This design was run with a modified .lib file in place of the original IHP SG13G2 PDK's. Gate delays, capacitances and power were changed (see the excerpt below), so these are not the results of the original IHP SG13G2. The PDK's .lef, .gds and wire RC files are unchanged.

**src/rtl/alu_mc.sv**
```systemverilog
// Multi-cycle ALU with a valid/ready request and response channel, Z/N/C/V flag register
// and an iterative shift-add multiplier.
module alu_mc #(
    parameter int DATA_W  = 8,
    parameter int SHAMT_W = $clog2(DATA_W)
) (
    input  logic              clk,
    input  logic              rst,
    input  logic              req_valid,
    output logic              req_ready,
    input  logic [3:0]        req_func,
    input  logic [DATA_W-1:0] req_a,
    input  logic [DATA_W-1:0] req_b,
    output logic              rsp_valid,
    input  logic              rsp_ready,
    output logic [DATA_W-1:0] rsp_data,
    output logic              rsp_err,
    output logic [3:0]        flags,
    input  logic              flags_clr
);

    typedef enum logic [1:0] {
        IDLE     = 2'd0,
        MUL_BUSY = 2'd1,
        DONE     = 2'd2
    } state_t;

    localparam logic [3:0] F_ADD  = 4'd0;
    localparam logic [3:0] F_SUB  = 4'd1;
    localparam logic [3:0] F_AND  = 4'd2;
    localparam logic [3:0] F_OR   = 4'd3;
    localparam logic [3:0] F_XOR  = 4'd4;
    localparam logic [3:0] F_INV  = 4'd5;
    localparam logic [3:0] F_ADC  = 4'd6;
    localparam logic [3:0] F_SBC  = 4'd7;
    localparam logic [3:0] F_SHL  = 4'd8;
    localparam logic [3:0] F_SHR  = 4'd9;
    localparam logic [3:0] F_SRA  = 4'd10;
    localparam logic [3:0] F_MUL  = 4'd11;
    localparam logic [3:0] F_MULH = 4'd12;

    localparam logic [SHAMT_W-1:0] LAST_STEP = SHAMT_W'(DATA_W - 1);

    state_t                  state_q, state_d;
    logic [DATA_W-1:0]       rsp_data_q, rsp_data_d;
    logic                    rsp_err_q, rsp_err_d;
    logic [3:0]              flags_q, flags_d;
    logic [2*DATA_W-1:0]     acc_q, acc_d;
    logic [DATA_W-1:0]       mcand_q, mcand_d;
    logic                    mulh_q, mulh_d;
    logic [SHAMT_W-1:0]      cnt_q, cnt_d;

    logic                    accept;
    logic                    cin;
    logic [SHAMT_W-1:0]      shamt;
    logic [DATA_W:0]         add_w, sub_w;
    logic [2*DATA_W-1:0]     shl_w, shr_w;
    logic signed [2*DATA_W-1:0] sra_w;
    logic [DATA_W-1:0]       alu_res;
    logic                    alu_c, alu_v;
    logic                    is_mul, illegal;
    logic [DATA_W:0]         mul_sum;
    logic [2*DATA_W-1:0]     mul_next;
    logic [DATA_W-1:0]       mul_res;
    logic                    mul_cv;

    assign req_ready = (state_q == IDLE) && !rst;
    assign accept    = req_valid && req_ready;
    assign rsp_valid = (state_q == DONE);
    assign rsp_data  = rsp_data_q;
    assign rsp_err   = rsp_err_q;
    assign flags     = flags_q;

    assign cin   = flags_q[1];
    assign shamt = req_b[SHAMT_W-1:0];

    // Shifts run on a double-width window so the bit just past the result is the last bit out.
    always_comb begin
        add_w = {1'b0, req_a} + {1'b0, req_b} + {{DATA_W{1'b0}}, (req_func == F_ADC) && cin};
        sub_w = {1'b0, req_a} - {1'b0, req_b} - {{DATA_W{1'b0}}, (req_func == F_SBC) && cin};
        shl_w = {{DATA_W{1'b0}}, req_a} << shamt;
        shr_w = {req_a, {DATA_W{1'b0}}} >> shamt;
        sra_w = $signed({req_a, {DATA_W{1'b0}}}) >>> shamt;
    end

    always_comb begin
        alu_res = '0;
        alu_c   = 1'b0;
        alu_v   = 1'b0;
        is_mul  = 1'b0;
        illegal = 1'b0;
        case (req_func)
            F_ADD, F_ADC: begin
                alu_res = add_w[DATA_W-1:0];
                alu_c   = add_w[DATA_W];
                alu_v   = (req_a[DATA_W-1] == req_b[DATA_W-1]) &&
                          (add_w[DATA_W-1] != req_a[DATA_W-1]);
            end
            F_SUB, F_SBC: begin
                alu_res = sub_w[DATA_W-1:0];
                alu_c   = sub_w[DATA_W];
                alu_v   = (req_a[DATA_W-1] != req_b[DATA_W-1]) &&
                          (sub_w[DATA_W-1] != req_a[DATA_W-1]);
            end
            F_AND: alu_res = req_a & req_b;
            F_OR:  alu_res = req_a | req_b;
            F_XOR: alu_res = req_a ^ req_b;
            F_INV: alu_res = ~req_a;
            F_SHL: begin
                alu_res = shl_w[DATA_W-1:0];
                alu_c   = (shamt != '0) && shl_w[DATA_W];
            end
            F_SHR: begin
                alu_res = shr_w[2*DATA_W-1:DATA_W];
                alu_c   = (shamt != '0) && shr_w[DATA_W-1];
            end
            F_SRA: begin
                alu_res = sra_w[2*DATA_W-1:DATA_W];
                alu_c   = (shamt != '0) && sra_w[DATA_W-1];
            end
            F_MUL, F_MULH: is_mul = 1'b1;
            default: illegal = 1'b1;
        endcase
    end

    // One shift-add step: conditionally add the multiplicand into the high half, then shift right.
    always_comb begin
        mul_sum  = {1'b0, acc_q[2*DATA_W-1:DATA_W]} +
                   (acc_q[0] ? {1'b0, mcand_q} : {(DATA_W+1){1'b0}});
        mul_next = {mul_sum, acc_q[DATA_W-1:1]};
        mul_res  = mulh_q ? mul_next[2*DATA_W-1:DATA_W] : mul_next[DATA_W-1:0];
        mul_cv   = !mulh_q && (mul_next[2*DATA_W-1:DATA_W] != '0);
    end

    always_comb begin
        state_d    = state_q;
        rsp_data_d = rsp_data_q;
        rsp_err_d  = rsp_err_q;
        flags_d    = flags_clr ? 4'b0000 : flags_q;
        acc_d      = acc_q;
        mcand_d    = mcand_q;
        mulh_d     = mulh_q;
        cnt_d      = cnt_q;
        case (state_q)
            IDLE: begin
                if (accept) begin
                    if (is_mul) begin
                        acc_d   = {{DATA_W{1'b0}}, req_b};
                        mcand_d = req_a;
                        mulh_d  = (req_func == F_MULH);
                        cnt_d   = '0;
                        state_d = MUL_BUSY;
                    end else begin
                        state_d    = DONE;
                        rsp_data_d = alu_res;
                        rsp_err_d  = illegal;
                        if (!illegal) begin
                            flags_d = {alu_res == '0, alu_res[DATA_W-1], alu_c, alu_v};
                        end
                    end
                end
            end
            MUL_BUSY: begin
                acc_d = mul_next;
                cnt_d = cnt_q + 1'b1;
                if (cnt_q == LAST_STEP) begin
                    state_d    = DONE;
                    rsp_data_d = mul_res;
                    rsp_err_d  = 1'b0;
                    flags_d    = {mul_res == '0, mul_res[DATA_W-1], mul_cv, mul_cv};
                end
            end
            DONE: begin
                if (rsp_ready) begin
                    state_d = IDLE;
                end
            end
            default: state_d = IDLE;
        endcase
    end

    always_ff @(posedge clk) begin
        if (rst) begin
            state_q    <= IDLE;
            rsp_data_q <= '0;
            rsp_err_q  <= 1'b0;
            flags_q    <= 4'b0000;
            acc_q      <= '0;
            mcand_q    <= '0;
            mulh_q     <= 1'b0;
            cnt_q      <= '0;
        end else begin
            state_q    <= state_d;
            rsp_data_q <= rsp_data_d;
            rsp_err_q  <= rsp_err_d;
            flags_q    <= flags_d;
            acc_q      <= acc_d;
            mcand_q    <= mcand_d;
            mulh_q     <= mulh_d;
            cnt_q      <= cnt_d;
        end
    end

endmodule

```
**config.mk**
```make
export PLATFORM = ihp-sg13g2
export DESIGN_NAME = alu_mc
export DESIGN_NICKNAME = d
export VERILOG_FILES = /design/src/rtl/alu_mc.sv
export SDC_FILE = /design/constraint.sdc
export NUM_CORES = 1
export LEC_CHECK = 0
export BUFFER_PORTS_ARGS = -buffer_cell sg13g2_buf_2
export CORE_AREA = 24 24 198 201
export CTS_CLUSTER_SIZE = 4
export DETAILED_ROUTE_END_ITERATION = 16
export DIE_AREA = 0 0 222 225
export GPL_TIMING_DRIVEN = 0
export LIB_FILES = /design/modified/sg13g2_stdcell_typ_1p20V_25C.lib
export SLEW_MARGIN = 30
export SYNTH_ARGS = -nofsm -noshare
export SYNTH_HDL_FRONTEND = slang
export SYNTH_SLANG_ARGS = --single-unit
```
**constraint.sdc**
```tcl
create_clock -name clk -period 3 [get_ports clk]
set_input_delay 0.6 -clock clk [delete_from_list [all_inputs] [get_ports clk]]
set_output_delay 0.6 -clock clk [all_outputs]
set_load 0.1 [all_outputs]
```
**ihp-sg13g2_excerpts/config.mk**
```make
# Excerpt of ihp-sg13g2/config.mk
# A value set with ?= is a default, which the design's own settings replace.
export DONT_USE_CELLS += \
sg13g2_lgcp_1 \
sg13g2_sighold \
sg13g2_slgcp_1 \
sg13g2_dfrbp_2
export MIN_ROUTING_LAYER    ?= Metal2
export MAX_ROUTING_LAYER    ?= Metal5
```
**ihp-sg13g2_excerpts/tech.lef**
```lef
# Excerpt of ihp-sg13g2/lef/sg13g2_tech.lef
LAYER Metal2
  TYPE ROUTING ;
  DIRECTION VERTICAL ;
  PITCH 0.48 ;
  WIDTH 0.20 ;
END Metal2
LAYER Metal3
  TYPE ROUTING ;
  DIRECTION HORIZONTAL ;
  PITCH 0.42 ;
  WIDTH 0.20 ;
END Metal3
LAYER Metal4
  TYPE ROUTING ;
  DIRECTION VERTICAL ;
  PITCH 0.48 ;
  WIDTH 0.20 ;
END Metal4
LAYER Metal5
  TYPE ROUTING ;
  DIRECTION HORIZONTAL ;
  PITCH 0.42 ;
  WIDTH 0.20 ;
END Metal5
# Excerpt of ihp-sg13g2/lef/sg13g2_stdcell.lef
SITE CoreSite
  CLASS CORE ;
  SIZE 0.48 BY 3.78 ;
END CoreSite
```
**ihp-sg13g2_excerpts/setRC.tcl**
```tcl
# Excerpt of ihp-sg13g2/setRC.tcl
# Resistance in kohm and capacitance in pF, per um of wire. Final timing uses extracted values instead.
set_layer_rc -layer Metal2 -resistance 2.53519E-03 -capacitance 1.69121E-04
set_layer_rc -layer Metal3 -resistance 1.54329E-03 -capacitance 1.82832E-04
set_layer_rc -layer Metal4 -resistance 6.31424E-04 -capacitance 1.66454E-04
set_layer_rc -layer Metal5 -resistance 6.84051E-04 -capacitance 8.57431E-05
set_wire_rc -signal -resistance 2.07259E-03 -capacitance 1.73072E-04
set_wire_rc -clock -resistance 2.48603E-03 -capacitance 1.44812E-04
```
**ihp-sg13g2_excerpts/modified/cells.lib**
```liberty
/* modified .lib: these are not the original PDK's values */
/* Excerpt of the modified library that the flow read. Cells: for some kinds of gate, the type with
   the most total area after synthesis of the first run. It also covers part of the worst setup path
   after synthesis of the first run. Some of that path's arcs have their delay table, with only the
   index points near the path's slews and loads. The other tables are samples, cut to their first
   index points. Other cells, attributes and tables are omitted. */
/* /design/modified/sg13g2_stdcell_typ_1p20V_25C.lib (modified) */
library (sg13g2_stdcell_typ_1p20V_25C) {
  delay_model : table_lookup;
  capacitive_load_unit (1,pf);
  leakage_power_unit : "1pW";
  time_unit : "1ns";
  voltage_unit : "1V";
  nom_voltage : 1.2;
  power_lut_template (POWER_7x7ds1) {
    variable_1 : input_transition_time;
    variable_2 : total_output_net_capacitance;
  }
  lu_table_template (TIMING_DELAY_7x7ds1) {
    variable_1 : input_net_transition;
    variable_2 : total_output_net_capacitance;
  }
  power_lut_template (passive_POWER_7x1ds1) {
    variable_1 : input_transition_time;
  }
  cell (sg13g2_a21oi_1) {
    area : 9.072;
    cell_leakage_power : 120.201;
    pin (Y) {
      direction : "output";
      function : "!((A1*A2)+B1)";
      timing () {
        related_pin : "A1";
        timing_sense : negative_unate;
        timing_type : combinational;
        cell_rise (TIMING_DELAY_7x7ds1) {
          index_1 ("0.0186, 0.0966");
          index_2 ("0.001, 0.0234");
          values ( \
            "0.0356518, 0.135814", \
            "0.0552123, 0.160483" \
          );
        }
      }
      internal_power () {
        related_pin : "B1";
        rise_power (POWER_7x7ds1) {
          index_1 ("0.0186, 0.0966");
          index_2 ("0.001, 0.0234, 0.039");
          values ( \
            "0.00191816, 0.00230087, 0.00226557", \
            "0.00186732, 0.00208801, 0.00212909" \
          );
        }
      }
    }
    pin (A1) {
      direction : "input";
      capacitance : 0.00283308;
      rise_capacitance : 0.00280676;
      fall_capacitance : 0.0028594;
    }
    pin (A2) {
      direction : "input";
      capacitance : 0.00286652;
      rise_capacitance : 0.00291007;
      fall_capacitance : 0.00282297;
    }
    pin (B1) {
      direction : "input";
      capacitance : 0.00270559;
      rise_capacitance : 0.00277187;
      fall_capacitance : 0.00263932;
    }
  }
  cell (sg13g2_and2_1) {
    area : 9.072;
    cell_leakage_power : 170.636;
    pin (X) {
      direction : "output";
      function : "(A*B)";
      timing () {
        related_pin : "A";
        timing_sense : positive_unate;
        timing_type : combinational;
        cell_rise (TIMING_DELAY_7x7ds1) {
          index_1 ("0.0186, 0.0966, 0.174");
          index_2 ("0.001, 0.0234, 0.039");
          values ( \
            "0.0497231, 0.101311, 0.134089", \
            "0.0738654, 0.126184, 0.158904", \
            "0.0897082, 0.142646, 0.175536" \
          );
        }
      }
    }
    pin (A) {
      direction : "input";
      capacitance : 0.00246628;
      rise_capacitance : 0.00246804;
      fall_capacitance : 0.00246452;
    }
    pin (B) {
      direction : "input";
      capacitance : 0.00246004;
      rise_capacitance : 0.00251181;
      fall_capacitance : 0.00240826;
    }
  }
  cell (sg13g2_buf_1) {
    area : 7.2576;
    cell_leakage_power : 123.555;
    pin (X) {
      direction : "output";
      function : "A";
      timing () {
        related_pin : "A";
        timing_sense : positive_unate;
        timing_type : combinational;
        cell_fall (TIMING_DELAY_7x7ds1) {
          index_1 ("0.0186, 0.0966, 0.174");
          index_2 ("0.001, 0.0234, 0.039, 0.0648");
          values ( \
            "0.0379428, 0.0776815, 0.102797, 0.144121", \
            "0.0615465, 0.102338, 0.127501, 0.168858", \
            "0.0759031, 0.117694, 0.142936, 0.184403" \
          );
        }
      }
    }
    pin (A) {
      direction : "input";
      capacitance : 0.00187861;
      rise_capacitance : 0.00190297;
      fall_capacitance : 0.00185426;
    }
  }
  cell (sg13g2_dfrbpq_1) {
    area : 48.9888;
    cell_leakage_power : 934.244;
    pin (Q) {
      direction : "output";
      function : "IQ";
      timing () {
        related_pin : "CLK";
        timing_sense : non_unate;
        timing_type : rising_edge;
        cell_rise (TIMING_DELAY_7x7ds1) {
          index_1 ("0.0186, 0.0966, 0.174");
          index_2 ("0.001, 0.0234");
          values ( \
            "0.151623, 0.214909", \
            "0.188067, 0.251911", \
            "0.212965, 0.276693" \
          );
        }
      }
    }
    pin (CLK) {
      direction : "input";
      capacitance : 0.00185569;
      rise_capacitance : 0.00198946;
      fall_capacitance : 0.00169961;
      internal_power () {
        rise_power (passive_POWER_7x1ds1) {
          index_1 ("0.0186, 0.0966");
          values ( \
            "0.0112677, 0.0108737" \
          );
        }
      }
    }
    pin (D) {
      direction : "input";
      capacitance : 0.000951145;
      rise_capacitance : 0.000944385;
      fall_capacitance : 0.000957912;
    }
    pin (RESET_B) {
      direction : "input";
      capacitance : 0.00340806;
      rise_capacitance : 0.00341472;
      fall_capacitance : 0.00340251;
    }
    ff (IQ,IQN) {
      clear : "RESET_B'";
      clocked_on : "CLK";
      next_state : "D";
    }
  }
  cell (sg13g2_inv_1) {
    area : 5.4432;
    cell_leakage_power : 63.0032;
    pin (Y) {
      direction : "output";
      function : "!(A)";
      timing () {
        related_pin : "A";
        timing_sense : negative_unate;
        timing_type : combinational;
        cell_rise (TIMING_DELAY_7x7ds1) {
          index_1 ("0.0186, 0.0966, 0.174");
          index_2 ("0.001, 0.0234, 0.039");
          values ( \
            "0.0176856, 0.0730113, 0.110198", \
            "0.0342567, 0.109546, 0.148214", \
            "0.042535, 0.138486, 0.181664" \
          );
        }
      }
    }
    pin (A) {
      direction : "input";
      capacitance : 0.00243733;
      rise_capacitance : 0.00248132;
      fall_capacitance : 0.00239335;
    }
  }
  cell (sg13g2_mux2_1) {
    area : 18.144;
    cell_leakage_power : 339.948;
    pin (X) {
      direction : "output";
      function : "(!S*A0)+(S*A1)";
      timing () {
        related_pin : "A0";
        timing_sense : positive_unate;
        timing_type : combinational;
        cell_rise (TIMING_DELAY_7x7ds1) {
          index_1 ("0.0186, 0.0966, 0.174");
          index_2 ("0.001, 0.0234, 0.039");
          values ( \
            "0.0544337, 0.103091, 0.133675", \
            "0.0789026, 0.127789, 0.15844", \
            "0.0955535, 0.145055, 0.175805" \
          );
        }
      }
    }
    pin (A0) {
      direction : "input";
      capacitance : 0.00189077;
      rise_capacitance : 0.00191965;
      fall_capacitance : 0.00186189;
    }
    pin (A1) {
      direction : "input";
      capacitance : 0.00196153;
      rise_capacitance : 0.00199029;
      fall_capacitance : 0.00193278;
    }
    pin (S) {
      direction : "input";
      capacitance : 0.00343421;
      rise_capacitance : 0.00346568;
      fall_capacitance : 0.00340274;
    }
  }
  cell (sg13g2_nand2_1) {
    area : 7.2576;
    cell_leakage_power : 90.1826;
    pin (Y) {
      direction : "output";
      function : "!(A*B)";
      timing () {
        related_pin : "A";
        timing_sense : negative_unate;
        timing_type : combinational;
        cell_rise (TIMING_DELAY_7x7ds1) {
          index_1 ("0.0186, 0.0966");
          index_2 ("0.001, 0.0234, 0.039");
          values ( \
            "0.0222636, 0.0851231, 0.127494", \
            "0.0428315, 0.126923, 0.170805" \
          );
        }
      }
      internal_power () {
        related_pin : "B";
        rise_power (POWER_7x7ds1) {
          index_1 ("0.0186, 0.0966, 0.174");
          index_2 ("0.001, 0.0234");
          values ( \
            "0.00149616, 0.00160932", \
            "0.00137915, 0.00150491", \
            "0.00146838, 0.00145761" \
          );
        }
      }
    }
    pin (A) {
      direction : "input";
      capacitance : 0.0023376;
      rise_capacitance : 0.00237139;
      fall_capacitance : 0.00230382;
    }
    pin (B) {
      direction : "input";
      capacitance : 0.00241228;
      rise_capacitance : 0.00250778;
      fall_capacitance : 0.00231676;
    }
  }
  cell (sg13g2_nor2_1) {
    area : 7.2576;
    cell_leakage_power : 92.0451;
    pin (Y) {
      direction : "output";
      function : "!(A+B)";
    }
    pin (A) {
      direction : "input";
      capacitance : 0.00279743;
      rise_capacitance : 0.00277121;
      fall_capacitance : 0.00282365;
    }
    pin (B) {
      direction : "input";
      capacitance : 0.00268554;
      rise_capacitance : 0.00275335;
      fall_capacitance : 0.00261771;
    }
  }
  cell (sg13g2_nor3_1) {
    area : 9.072;
    pin (Y) {
      direction : "output";
      function : "!(A+B+C)";
      timing () {
        related_pin : "C";
        timing_sense : negative_unate;
        timing_type : combinational;
        cell_rise (TIMING_DELAY_7x7ds1) {
          index_1 ("0.0186, 0.0966, 0.174");
          index_2 ("0.0648, 0.108");
          values ( \
            "0.550089, 0.885904", \
            "0.577298, 0.914404", \
            "0.604209, 0.940552" \
          );
        }
      }
    }
    pin (A) {
      direction : "input";
      capacitance : 0.0027701;
      rise_capacitance : 0.00273252;
      fall_capacitance : 0.00280767;
    }
    pin (B) {
      direction : "input";
      capacitance : 0.00278048;
      rise_capacitance : 0.00277164;
      fall_capacitance : 0.00278933;
    }
    pin (C) {
      direction : "input";
      capacitance : 0.00266686;
      rise_capacitance : 0.00273809;
      fall_capacitance : 0.00259563;
    }
  }
  cell (sg13g2_o21ai_1) {
    area : 9.072;
    cell_leakage_power : 163.366;
    pin (Y) {
      direction : "output";
      function : "!((A1+A2)*B1)";
      timing () {
        related_pin : "A1";
        timing_sense : negative_unate;
        timing_type : combinational;
        cell_rise (TIMING_DELAY_7x7ds1) {
          index_1 ("0.0186, 0.0966");
          index_2 ("0.001, 0.0234, 0.039");
          values ( \
            "0.0588205, 0.196792, 0.291266", \
            "0.0839065, 0.225308, 0.320031" \
          );
        }
      }
    }
    pin (A1) {
      direction : "input";
      capacitance : 0.00289953;
      rise_capacitance : 0.00297919;
      fall_capacitance : 0.00281987;
    }
    pin (A2) {
      direction : "input";
      capacitance : 0.00287292;
      rise_capacitance : 0.00303368;
      fall_capacitance : 0.00271215;
    }
    pin (B1) {
      direction : "input";
      capacitance : 0.00276028;
      rise_capacitance : 0.00283767;
      fall_capacitance : 0.00268289;
    }
  }
  cell (sg13g2_or2_1) {
    area : 9.072;
    cell_leakage_power : 147.066;
    pin (X) {
      direction : "output";
      function : "(A+B)";
      timing () {
        related_pin : "A";
        timing_sense : positive_unate;
        timing_type : combinational;
        cell_rise (TIMING_DELAY_7x7ds1) {
          index_1 ("0.0186, 0.0966");
          index_2 ("0.001, 0.0234");
          values ( \
            "0.0563667, 0.122341", \
            "0.0935304, 0.160028" \
          );
        }
      }
    }
    pin (A) {
      direction : "input";
      capacitance : 0.00192563;
      rise_capacitance : 0.00191825;
      fall_capacitance : 0.00193299;
    }
    pin (B) {
      direction : "input";
      capacitance : 0.00179175;
      rise_capacitance : 0.00183219;
      fall_capacitance : 0.00175131;
    }
  }
  cell (sg13g2_tiehi) {
    area : 7.2576;
    cell_leakage_power : 100.454;
    pin (L_HI) {
      direction : "output";
      function : "1";
    }
  }
  cell (sg13g2_xnor2_1) {
    area : 14.5152;
    cell_leakage_power : 262.935;
    pin (Y) {
      direction : "output";
      function : "!(A^B)";
      timing () {
        related_pin : "A";
        timing_sense : non_unate;
        timing_type : combinational;
        cell_rise (TIMING_DELAY_7x7ds1) {
          index_1 ("0.0186, 0.0966, 0.174");
          index_2 ("0.001, 0.0234");
          values ( \
            "0.0636434, 0.218106", \
            "0.0958672, 0.255742", \
            "0.115885, 0.288249" \
          );
        }
      }
    }
    pin (A) {
      direction : "input";
      capacitance : 0.00427256;
      rise_capacitance : 0.00429778;
      fall_capacitance : 0.00424734;
    }
    pin (B) {
      direction : "input";
      capacitance : 0.00386712;
      rise_capacitance : 0.0038833;
      fall_capacitance : 0.00385093;
    }
  }
}
```
# results with the modified .lib
* Cells and area after synthesis of the first run, for the excerpt's cell types
Cells by type:
- dfrbpq_1 | count 43, area 2106.5 um^2
- a21oi_1 | count 77, area 698.5 um^2
- nand2_1 | count 89, area 645.9 um^2
- o21ai_1 | count 70, area 635.0 um^2
- nor2_1 | count 60, area 435.5 um^2
- buf_1 | count 57, area 413.7 um^2
- mux2_1 | count 22, area 399.2 um^2
- xnor2_1 | count 20, area 290.3 um^2
- and2_1 | count 17, area 154.2 um^2
- inv_1 | count 24, area 130.6 um^2
- nor3_1 | count 14, area 127.0 um^2
- or2_1 | count 13, area 117.9 um^2
- tiehi | count 1, area 7.3 um^2
- types not in the excerpt (19) | count 222, area 2479.4 um^2
- total | count 729, area 8641.1 um^2

* Cell delays on the worst setup path before layout of the first run
OpenSTA, ideal clock, no wires.
Launch: path type input to output, input arrival 0.6000 ns
Arcs:
- buf_1 | timing arc A to X, edge in and out fall to fall, slew at the input 0.0000 ns, load 0.0147 pF, cell delay 0.0564 ns
- buf_1 | timing arc A to X, edge in and out fall to fall, slew at the input 0.0389 ns, load 0.0240 pF, cell delay 0.0851 ns
- nor3_1 | timing arc C to Y, edge in and out fall to rise, slew at the input 0.0589 ns, load 0.1000 pF, cell delay 0.8383 ns
End of the path: data arrival time 1.5799 ns, required time 2.4000 ns, path slack 0.8201 ns

# results with the modified .lib
==> flow_metrics.env, run 1 <==
export IMPL_max_freq_mhz=455
export IMPL_finalCritPeriodShare_pct=73.3
export IMPL_worst_r2r_setup_slack_ps=1240
export IMPL_htree_levels=3
export IMPL_status="finished clean"
export IMPL_end_kind="register"
export IMPL_hold_viol=0
export IMPL_crit_top_cell="buf_1"
export IMPL_path_cells="buf_2 > buf_2 > buf_1 > nand2b_1 > buf_2 > buf_1 > nor2_1 > nor2_1 > nor2_1 > nand2_1 > buf_2 > buf_1 > buf_1 > buf_1 > nand2_1 > a21oi_1"
export IMPL_crit_start="req_func[1]"
export IMPL_swShare_pct=24.8
export IMPL_firstDrtPassIters=5
export IMPL_antenna_found_initial=0
export IMPL_pwr_density_cell_mw_per_mm2=144
export IMPL_drt_iter0_markers=393
export IMPL_numCtsBuffers=9
export IMPL_reg2reg_depth=11
export IMPL_nNetsFinal=884
export IMPL_drv_slew=0
export IMPL_grt_overflow=0
export IMPL_start_util_pct=28.6
export IMPL_die_area_mm2=0.0500
export IMPL_yosysUniqueCellTypes=32
export IMPL_grt_util_all_layers_pct=6.10
export IMPL_pwr_share_seq_pct=57.9
export IMPL_cts_buffer_depth=2
export IMPL_fp_dieW_um=222
export IMPL_syn_avg_cell_area_um2=11.9
export IMPL_synthSimpleGateAreaFrac_pct=34.0
export IMPL_ys_ff_latch=43
export IMPL_finalSetupViolations=0
export IMPL_muxShareOfSynthArea_pct=4.62
export IMPL_grt_max_degree=9
export IMPL_coreArea_mm2=0.0302
export IMPL_synth_compound_area_share_pct=23.1
export IMPL_register_area_mm2=0.00211
export IMPL_syn_area_mm2=0.00864
export IMPL_tns_ps=0
export IMPL_dp_hpwl_um=19000
export IMPL_io_pins=40
export IMPL_clk_pin_slew_ps=20
export IMPL_portBuffers=27
export IMPL_antenna_left=0
export IMPL_synth_comb_area_leader="simple AND/OR/NAND/NOR gates"
export IMPL_min_period_ps=2200
export IMPL_grt_pass1_wl_um=35800
export IMPL_multi_input_area_mm2=0.00576
export IMPL_maxSlewHeadroom_pct=88.3
export IMPL_comb_power_share_pct=21.7
export IMPL_crit_slowest_cell="nor2_1"
export IMPL_viasPerCell=6.54
export IMPL_final_cell_mix="buf_1, nand2_1, a21oi_1"
export IMPL_stdcell_count=862
export IMPL_critPathMaxStageDelay_ps=230
export IMPL_critPathLaunchType="primary input"
export IMPL_ctsHoldBuffers=0
export IMPL_drc=0
export IMPL_yosysSeqAreaShare_pct=24.4
export IMPL_reg2reg_from="flags[1]$_SDFF_PP0_"
export IMPL_ir_drop_mv=2.68
export IMPL_synthXorXnorAreaFrac_pct=4.87
export IMPL_wl_per_cell_um=27.0
export IMPL_worst_pin_slew_ps=292
export IMPL_syn_inst=729
export IMPL_routed_wl_um=23300
export IMPL_intPower_w=0.00106
export IMPL_numClockSinks=43
export IMPL_worstSetupPathDepth=16
export IMPL_grt_pass1_vias=5436
export IMPL_routabilityCongestion=0.490
export IMPL_n_antenna_cell=0
export IMPL_die_h_um=225
export IMPL_n_tap_cell=0
export IMPL_hold_path_class="reg -> reg"
export IMPL_fill_cells=2093
export IMPL_rsz0062_at_grt="false"
export IMPL_postCtsSetupRepairBufs=0
export IMPL_p_leak_nw=2190
export IMPL_finalClockSkew_ps=3.44
export IMPL_cp_max_fo=8
export IMPL_final_core_util_pct=32.4
export IMPL_place_inst=848
export IMPL_cp_data_arrival_time_ps=2190
export IMPL_path_buf_inv=9
export IMPL_yosys_warnings=1
export IMPL_tritoncts="built"
export IMPL_syn_to_final_growth_pct=13.4
export IMPL_cp_required_ps=2990
export IMPL_layout_drive_gt1_share_pct=6.84
export IMPL_clk_latency_ps=110
export IMPL_crit_end="mcand_q[6]$_SDFFE_PP0P_"
export IMPL_drv_cap=0
export IMPL_switching_power_w=0.000351
export IMPL_crit_family="simple AND/OR/NAND/NOR gates"
export IMPL_p_clk_share_pct=20.4
export IMPL_cts_root_buf="buf_8"
export IMPL_report_power_total_w=0.00141
export IMPL_r2r_end="flags[3]$_SDFF_PP0_"
export IMPL_cts_resized=0
export IMPL_fanout_violations=0
export IMPL_critPathKind="in -> reg"
export IMPL_vias=5638
export IMPL_num_rows=46
export IMPL_layout_commonest_cell="buf_1"
==> cell type report <==
cell class | count | area share [%]
multi-input combinational | 585 | 58.7
sequential | 43 | 21.5
buffer | 76 | 6.53
timing repair buffer | 77 | 6.20
tie | 43 | 3.18
clock buffer | 14 | 2.54
inverter | 24 | 1.33
==> registers in the layout (all words and copies together) (netlist names) <==
register and cells:
mcand_q 8, rsp_err 1, mulh_q 1, acc_q 16
flags 4, rsp_data 8, cnt_q 3, state_q 2
==> worst min path at each step <==
stage | start | cells past startpoint | endpoint
2_1_floorplan | acc_q[1]$_SDFFE_PP0P_ | 2 | acc_q[0]$_SDFFE_PP0P_
3_3_place_gp | rsp_data[1]$_SDFFE_PP0P_ | 2 | rsp_data[1]$_SDFFE_PP0P_
3_5_place_dp | rsp_data[1]$_SDFFE_PP0P_ | 2 | rsp_data[1]$_SDFFE_PP0P_
4_1_cts | rsp_data[1]$_SDFFE_PP0P_ | 2 | rsp_data[1]$_SDFFE_PP0P_
5_1_grt | rsp_data[0]$_SDFFE_PP0P_ | 2 | rsp_data[0]$_SDFFE_PP0P_
6_report | rsp_data[5]$_SDFFE_PP0P_ | 2 | rsp_data[5]$_SDFFE_PP0P_
==> power by group through the flow <==
stage	clock network (W)	registers [W]	logic, W
2_1_floorplan	0	0.000857	0.000175
3_3_place_gp	0	0.000824	0.000287
3_5_place_dp	0	0.000824	0.000299
4_1_cts	0.000294	0.000819	0.000300
5_1_grt	0.000316	0.000820	0.000334
6_report	0.000288	0.000819	0.000306
==> per-layer routing <==
metal / vias to the layer above / wire length (um) / GRT usage, %
Metal1: 2783 / - / -
Metal2: 2637 / 11800 / 15.1
Metal3: 216 / 10300 / 9.66
Metal4: 2 / 1150 / 0.139
Metal5: - / 18 / 0.0211
==> synth_stat cells <==
cell / number / area, um2
nand2_1: 89 / 646
a21oi_1: 77 / 699
o21ai_1: 70 / 635
nor2_1: 60 / 435
buf_1: 57 / 414
dfrbpq_1: 43 / 2110
nand3_1: 36 / 327
nand2b_1: 26 / 236
inv_1: 24 / 131
a22oi_1: 23 / 250
mux2_1: 22 / 399
nor2b_1: 22 / 200
xnor2_1: 20 / 290
a221oi_1: 17 / 247
and2_1: 17 / 154
buf_2: 14 / 127
nor3_1: 14 / 127
nor4_1: 14 / 152
a21o_1: 13 / 165
or2_1: 13 / 118
nand3b_1: 12 / 152
nand4_1: 11 / 120
xor2_1: 9 / 131
and4_1: 6 / 87.1
and3_1: 4 / 50.8
buf_8: 3 / 70.8
nor2_2: 3 / 32.7
or3_1: 3 / 38.1
or4_1: 3 / 43.5
buf_4: 2 / 29.0
nor4_2: 1 / 21.8
tiehi: 1 / 7.26
==> cell families (layout without fill, tap and decap cells) <==
group           count (synthesis)  after routing
buf+inv                       100            191
mux                            22             22
xor+xnor                       29             29
other cells                     1             43
simple gates                  334            334
flops                          43             43
compound gates                200            200
==> stage by stage <==
| step | setup WS, ps | hold slack (ps) | instance area, um2 |
|---|---|---|---|
| 2_1_floorplan | 820 | 257 | 8950 |
| 3_3_place_gp | 853 | 261 | 9190 |
| 3_5_place_dp | 698 | 261 | 9550 |
| 4_1_cts | 817 | 266 | 9800 |
| 5_1_grt | 664 | 282 | 9800 |
| 6_report | 801 | 261 | 9800 |
==> worst reg2reg max path, delay by kind of cell (launching register included) <==
kind	cells	stage delay, ps
simple gates	5	780
compound gates	4	400
flops	1	240
mux	1	150
buf+inv	1	70
(Power assumes the default switching activity.)
==> run 2, diff against run 1 <==
clock period = 2 ns   (was 3 ns; I/O delays follow)
# results with the modified .lib
==> flow_metrics.env, run 2 (synthesis results as in run 1) <==
export IMPL_wl_per_cell_um=26.9
export IMPL_numCtsBuffers=9
export IMPL_n_tap_cell=0
export IMPL_status="finished clean"
export IMPL_layout_drive_gt1_share_pct=7.51
export IMPL_ctsHoldBuffers=0
export IMPL_io_pins=40
export IMPL_comb_power_share_pct=21.9
export IMPL_ir_drop_mv=4.01
export IMPL_syn_to_final_growth_pct=14.0
export IMPL_final_cell_mix="buf_1, nand2_1, a21oi_1"
export IMPL_whs_ps=261
export IMPL_grt_max_degree=9
export IMPL_antenna_found_initial=0
export IMPL_firstDrtPassIters=5
export IMPL_dp_hpwl_um=19000
export IMPL_maxSlewHeadroom_pct=88.3
export IMPL_cp_required_ps=2000
export IMPL_drc=0
export IMPL_grt_pass1_vias=5436
export IMPL_finalSetupViolations=0
export IMPL_cts_root_buf="buf_8"
export IMPL_crit_top_cell="buf_1"
export IMPL_critPathKind="in -> reg"
export IMPL_finalCritPeriodShare_pct=92.9
export IMPL_hold_path_class="reg -> reg"
export IMPL_tritoncts="built"
export IMPL_coreArea_mm2=0.0302
export IMPL_cp_max_fo=8
export IMPL_layout_commonest_cell="buf_1"
export IMPL_portBuffers=27
export IMPL_p_leak_nw=2180
export IMPL_max_freq_mhz=538
export IMPL_wl_metal2_um=11800
export IMPL_swShare_pct=24.8
export IMPL_dp_slack_ps=-102
export IMPL_routed_wl_um=23300
export IMPL_timing_final_ws_setup_ps=141
export IMPL_drv_slew=0
export IMPL_pwr_share_seq_pct=57.9
export IMPL_report_power_total_w=0.00212
export IMPL_hold_viol=0
export IMPL_path_cells="buf_2 > buf_2 > buf_1 > nor2b_1 > buf_1 > nor3_1 > and2_1 > buf_1 > buf_2 > buf_1 > a221oi_1 > nand3_1 > nor4_1 > nand3_1 > o21ai_1 > a21o_1"
export IMPL_n_antenna_cell=0
export IMPL_fanout_violations=0
export IMPL_htree_levels=3
export IMPL_cts_buffer_depth=2
export IMPL_largest_register_ffs=16
export IMPL_crit_slowest_cell="a221oi_1"
export IMPL_min_period_ps=1860
export IMPL_intPower_w=0.00159
export IMPL_fp_dieW_um=222
export IMPL_pwr_density_cell_mw_per_mm2=215
export IMPL_max_flop_register="acc_q"
export IMPL_switching_power_w=0.000527
export IMPL_drv_cap=0
export IMPL_die_h_um=225
export IMPL_r2r_end="flags[3]$_SDFF_PP0_"
export IMPL_nNetsFinal=888
export IMPL_clk_pin_slew_ps=20
export IMPL_wl_metal3_um=10300
export IMPL_vias=5668
export IMPL_grt_pass1_wl_um=35800
export IMPL_cp_data_arrival_time_ps=1860
export IMPL_grt_util_all_layers_pct=6.10
export IMPL_wl_metal4_um=1140
export IMPL_reg2reg_depth=13
export IMPL_end_kind="register"
export IMPL_hold_start="rsp_data[5]$_SDFFE_PP0P_"
export IMPL_worstHoldEndpoint="rsp_data[5]$_SDFFE_PP0P_"
export IMPL_die_area_mm2=0.0500
export IMPL_antenna_left=0
export IMPL_critPathMaxStageDelay_ps=210
export IMPL_routabilityCongestion=0.490
export IMPL_drt_iter0_markers=406
export IMPL_critPathLaunchType="primary input"
export IMPL_p_clk_share_pct=20.3
export IMPL_start_util_pct=28.6
export IMPL_num_rows=46
export IMPL_reg2reg_from="flags[1]$_SDFF_PP0_"
export IMPL_rsz0062_at_grt="false"
export IMPL_worst_pin_slew_ps=294
export IMPL_viasPerCell=6.55
export IMPL_clk_latency_ps=110
export IMPL_path_buf_inv=7
export IMPL_numClockSinks=43
export IMPL_grt_overflow=0
export IMPL_holdPathStages=2
export IMPL_worst_r2r_setup_slack_ps=340
export IMPL_crit_family="buffers and inverters"
export IMPL_finalClockSkew_ps=3.50
==> run 2: metrics by stage <==
step | setup TNS (ps) | instances | area (um2) | util (%)
floorplan | 0 | 771 | 8950 | -
global placement | 0 | 798 | 9190 | 30.4
detailed placement | -838 | 848 | 9550 | 31.6
CTS | 0 | 862 | 9800 | 32.4
global route | 0 | 866 | 9860 | 32.6
finish | 0 | 866 | 9860 | 32.6
==> run 2: worst max path at each step <==
stage / startpoint / end / slack [ps] / cells past startpoint
after floorplan: rst / req_ready / 220 / 3
after detailed placement: req_func[1] / mcand_q[6]$_SDFFE_PP0P_ / -100 / 16
final: req_func[2] / flags[3]$_SDFF_PP0_ / 140 / 16
after global routing: req_func[2] / flags[3]$_SDFF_PP0_ / 6 / 16
after CTS: req_func[1] / mcand_q[6]$_SDFFE_PP0P_ / 20 / 16
after global placement: req_func[0] / flags[3]$_SDFF_PP0_ / 50 / 12
==> run 2: area by class of cell <==
| type | count | area [um2] |
|---|---|---|
| clock buffer | 14 | 249 |
| buffer | 76 | 640 |
| sequential | 43 | 2110 |
| inverter | 24 | 131 |
| tie | 43 | 312 |
| timing repair buffer | 81 | 642 |
| multi-input combinational | 585 | 5780 |
| fill | 2091 | 20400 |
==> run 2: worst min-delay path, stage by stage (launching register included) <==
cell and delay (ps):
dfrbpq_1 160, nand2_1 30, a21oi_1 30
==> run 2: repair_timing <==
| action | CTS | global route |
|---|---|---|
| endpoints found under the hold margin | 0 | 0 |
| setup buffers | 0 | 4 |
| endpoints found under the setup margin | 0 | 12 |
| resized for setup | 0 | 4 |
==> run 2: power by group through the flow <==
stage	Sequential [W]	Combinational [W]	Clock, W
after floorplan	0.00129	0.000262	0
after global placement	0.00124	0.000430	0
after detailed placement	0.00124	0.000448	0
after CTS	0.00123	0.000450	0.000441
after global routing	0.00123	0.000507	0.000473
final	0.00123	0.000465	0.000430
==> run 2: per-layer routing <==
metal	vias up	GRT usage, %	part of all wire (%)
Metal1	2792	-	-
Metal2	2640	15.1	51
Metal3	232	9.66	44
Metal4	4	0.139	4.9
Metal5	-	0.0211	0.14
==> run 3, diff against run 2 <==
CORE_AREA = 24 24 149 152   (was 24 24 198 201)
DIE_AREA = 0 0 173 176   (was 0 0 222 225)
PLACE_DENSITY = 0.78   (was not set)
# results with the modified .lib
==> flow_metrics.env, run 3 (synthesis results as in run 1) <==
export IMPL_status="finished clean"
export IMPL_drc=0
export IMPL_finalCritPeriodShare_pct=94.3
export IMPL_viasPerCell=6.77
export IMPL_rsz0062_at_grt="false"
export IMPL_layout_drive_gt1_share_pct=6.94
export IMPL_portBuffers=27
export IMPL_numClockSinks=43
export IMPL_cts_root_buf="buf_4"
export IMPL_n_tap_cell=0
export IMPL_cts_resized=0
export IMPL_final_cell_mix="buf_1, nand2_1, a21oi_1"
export IMPL_tritoncts="built"
export IMPL_fill_cells=903
export IMPL_ctsHoldBuffers=0
export IMPL_coreArea_mm2=0.0156
export IMPL_wl_per_cell_um=26.0
export IMPL_reg2reg_from="flags[1]$_SDFF_PP0_"
export IMPL_dpl_cell_area_mm2=0.00955
export IMPL_drt_iter0_markers=520
export IMPL_die_area_mm2=0.0304
export IMPL_grt_pass1_vias=5451
export IMPL_min_period_ps=1890
export IMPL_antenna_left=0
export IMPL_grt_util_all_layers_pct=9.68
export IMPL_antenna_found_initial=0
export IMPL_cp_required_ps=2040
export IMPL_crit_slowest_cell="nand4_1"
export IMPL_syn_to_final_growth_pct=12.7
export IMPL_pwr_density_cell_mw_per_mm2=203
export IMPL_firstDrtPassIters=5
export IMPL_htree_levels=3
export IMPL_hold_viol=0
export IMPL_cp_max_fo=8
export IMPL_grt_pass1_wl_um=35400
export IMPL_crit_end="flags[3]$_SDFF_PP0_"
export IMPL_nNetsFinal=886
export IMPL_worst_pin_slew_ps=280
export IMPL_n_antenna_cell=0
export IMPL_grt_max_degree=9
export IMPL_fin_area_mm2=0.00974
export IMPL_fp_dieW_um=173
export IMPL_place_inst=848
export IMPL_wl_metal4_um=2470
export IMPL_maxSlewHeadroom_pct=88.9
export IMPL_routed_wl_um=22500
export IMPL_grt_overflow=0
export IMPL_max_flop_register="acc_q"
export IMPL_crit_top_cell="a221oi_1"
export IMPL_fanout_violations=0
export IMPL_r2r_end="flags[3]$_SDFF_PP0_"
export IMPL_cp_data_arrival_time_ps=1920
export IMPL_vias=5850
export IMPL_routabilityCongestion=0.503
export IMPL_finalClockSkew_ps=8.89
export IMPL_clk_latency_ps=150
export IMPL_max_freq_mhz=530
export IMPL_worstSetupPathDepth=14
export IMPL_critPathLaunchType="primary input"
export IMPL_stdcell_count=864
export IMPL_tns_ps=0
export IMPL_wl_metal2_um=10900
export IMPL_wl_metal3_um=9020
export IMPL_critPathMaxStageDelay_ps=240
export IMPL_dp_hpwl_um=18400
export IMPL_crit_start="req_a[0]"
export IMPL_ir_drop_mv=3.90
export IMPL_clk_pin_slew_ps=30
export IMPL_drv_cap=0
export IMPL_path_buf_inv=4
export IMPL_largest_register_ffs=16
export IMPL_cts_buffer_depth=2
export IMPL_end_kind="register"
export IMPL_worst_r2r_setup_slack_ps=290
export IMPL_p_leak_nw=634
export IMPL_io_pins=40
export IMPL_numCtsBuffers=9
export IMPL_finalSetupViolations=0
export IMPL_crit_family="compound AO/OA/AOI/OAI gates"
export IMPL_die_h_um=176
export IMPL_final_core_util_pct=62.6
export IMPL_start_util_pct=55.5
export IMPL_num_rows=33
export IMPL_layout_commonest_cell="buf_1"
export IMPL_critPathKind="in -> reg"
export IMPL_hold_path_class="reg -> reg"
export IMPL_reg2reg_depth=12
export IMPL_path_cells="buf_2 > buf_2 > buf_1 > nor2b_1 > a221oi_1 > a221oi_1 > buf_4 > o21ai_1 > nand4_1 > xnor2_1 > a221oi_1 > nand3_1 > o21ai_1 > a21o_1"
export IMPL_drv_slew=0
## run 3: cell count changes in the layout (fill, tap and decap cells not counted), sizes merged
cell,previous run,this run
buf,171,169
## run 3: timing repair
item | 4_1_cts | 5_1_grt
hold endpoints to repair | 0 | 0
setup buffers | 0 | 2
setup endpoints to repair | 0 | 1
## run 3: worst min-delay path by stage
stage / depth (start not counted) / from / slack, ps / end
global placement: 2 / rsp_data[3]$_SDFFE_PP0P_ / 260 / rsp_data[3]$_SDFFE_PP0P_
floorplan: 2 / acc_q[1]$_SDFFE_PP0P_ / 260 / acc_q[0]$_SDFFE_PP0P_
CTS: 2 / acc_q[2]$_SDFFE_PP0P_ / 270 / acc_q[1]$_SDFFE_PP0P_
detailed placement: 2 / rsp_data[5]$_SDFFE_PP0P_ / 260 / rsp_data[5]$_SDFFE_PP0P_
finish: 2 / rsp_data[1]$_SDFFE_PP0P_ / 270 / rsp_data[1]$_SDFFE_PP0P_
global route: 2 / rsp_data[2]$_SDFFE_PP0P_ / 290 / rsp_data[2]$_SDFFE_PP0P_
## run 3: layout make-up
class                           instances  area (um2)  area share, %
Multi-Input combinational cell        585        5760           59.1
Sequential cell                        43        2110           21.6
Buffer                                 76         640           6.58
Timing Repair Buffer                   79         624           6.41
Tie cell                               43         312           3.20
Clock buffer                           14         167           1.71
Inverter                               24         131           1.34
## run 3: worst register-to-register path: stages, from the launching register on
cell,delay (ps)
dfrbpq_1,230
nand3b_1,100
buf_4,70
nor2_2,80
a221oi_1,90
buf_4,80
o21ai_1,50
nand4_1,240
xnor2_1,180
a221oi_1,200
nand3_1,120
o21ai_1,110
a21o_1,70
## run 3: layer usage
layer | share of wire, % | GRT usage, % | vias up
Metal3 | 40 | 13.5 | 373
Metal2 | 49 | 25.8 | 2678
Metal5 | 0.19 | 0 | -
Metal4 | 11 | 1.01 | 9
Metal1 | - | - | 2790
## run 3: where the power goes
part           switching (W)  internal [W]
Clock               0.000171      0.000128
Combinational       0.000323      0.000134
Sequential        0.00000756       0.00122
## run 3: stage by stage
stage | hold WS, ps | worst slack, ps | total power (W)
after detailed placement | 265 | -55.3 | 0.00168
final | 270 | 114 | 0.00198
after floorplan | 257 | 220 | 0.00155
after CTS | 271 | 98.1 | 0.00197
after global routing | 286 | 19.7 | 0.00206
after global placement | 258 | 91.9 | 0.00165
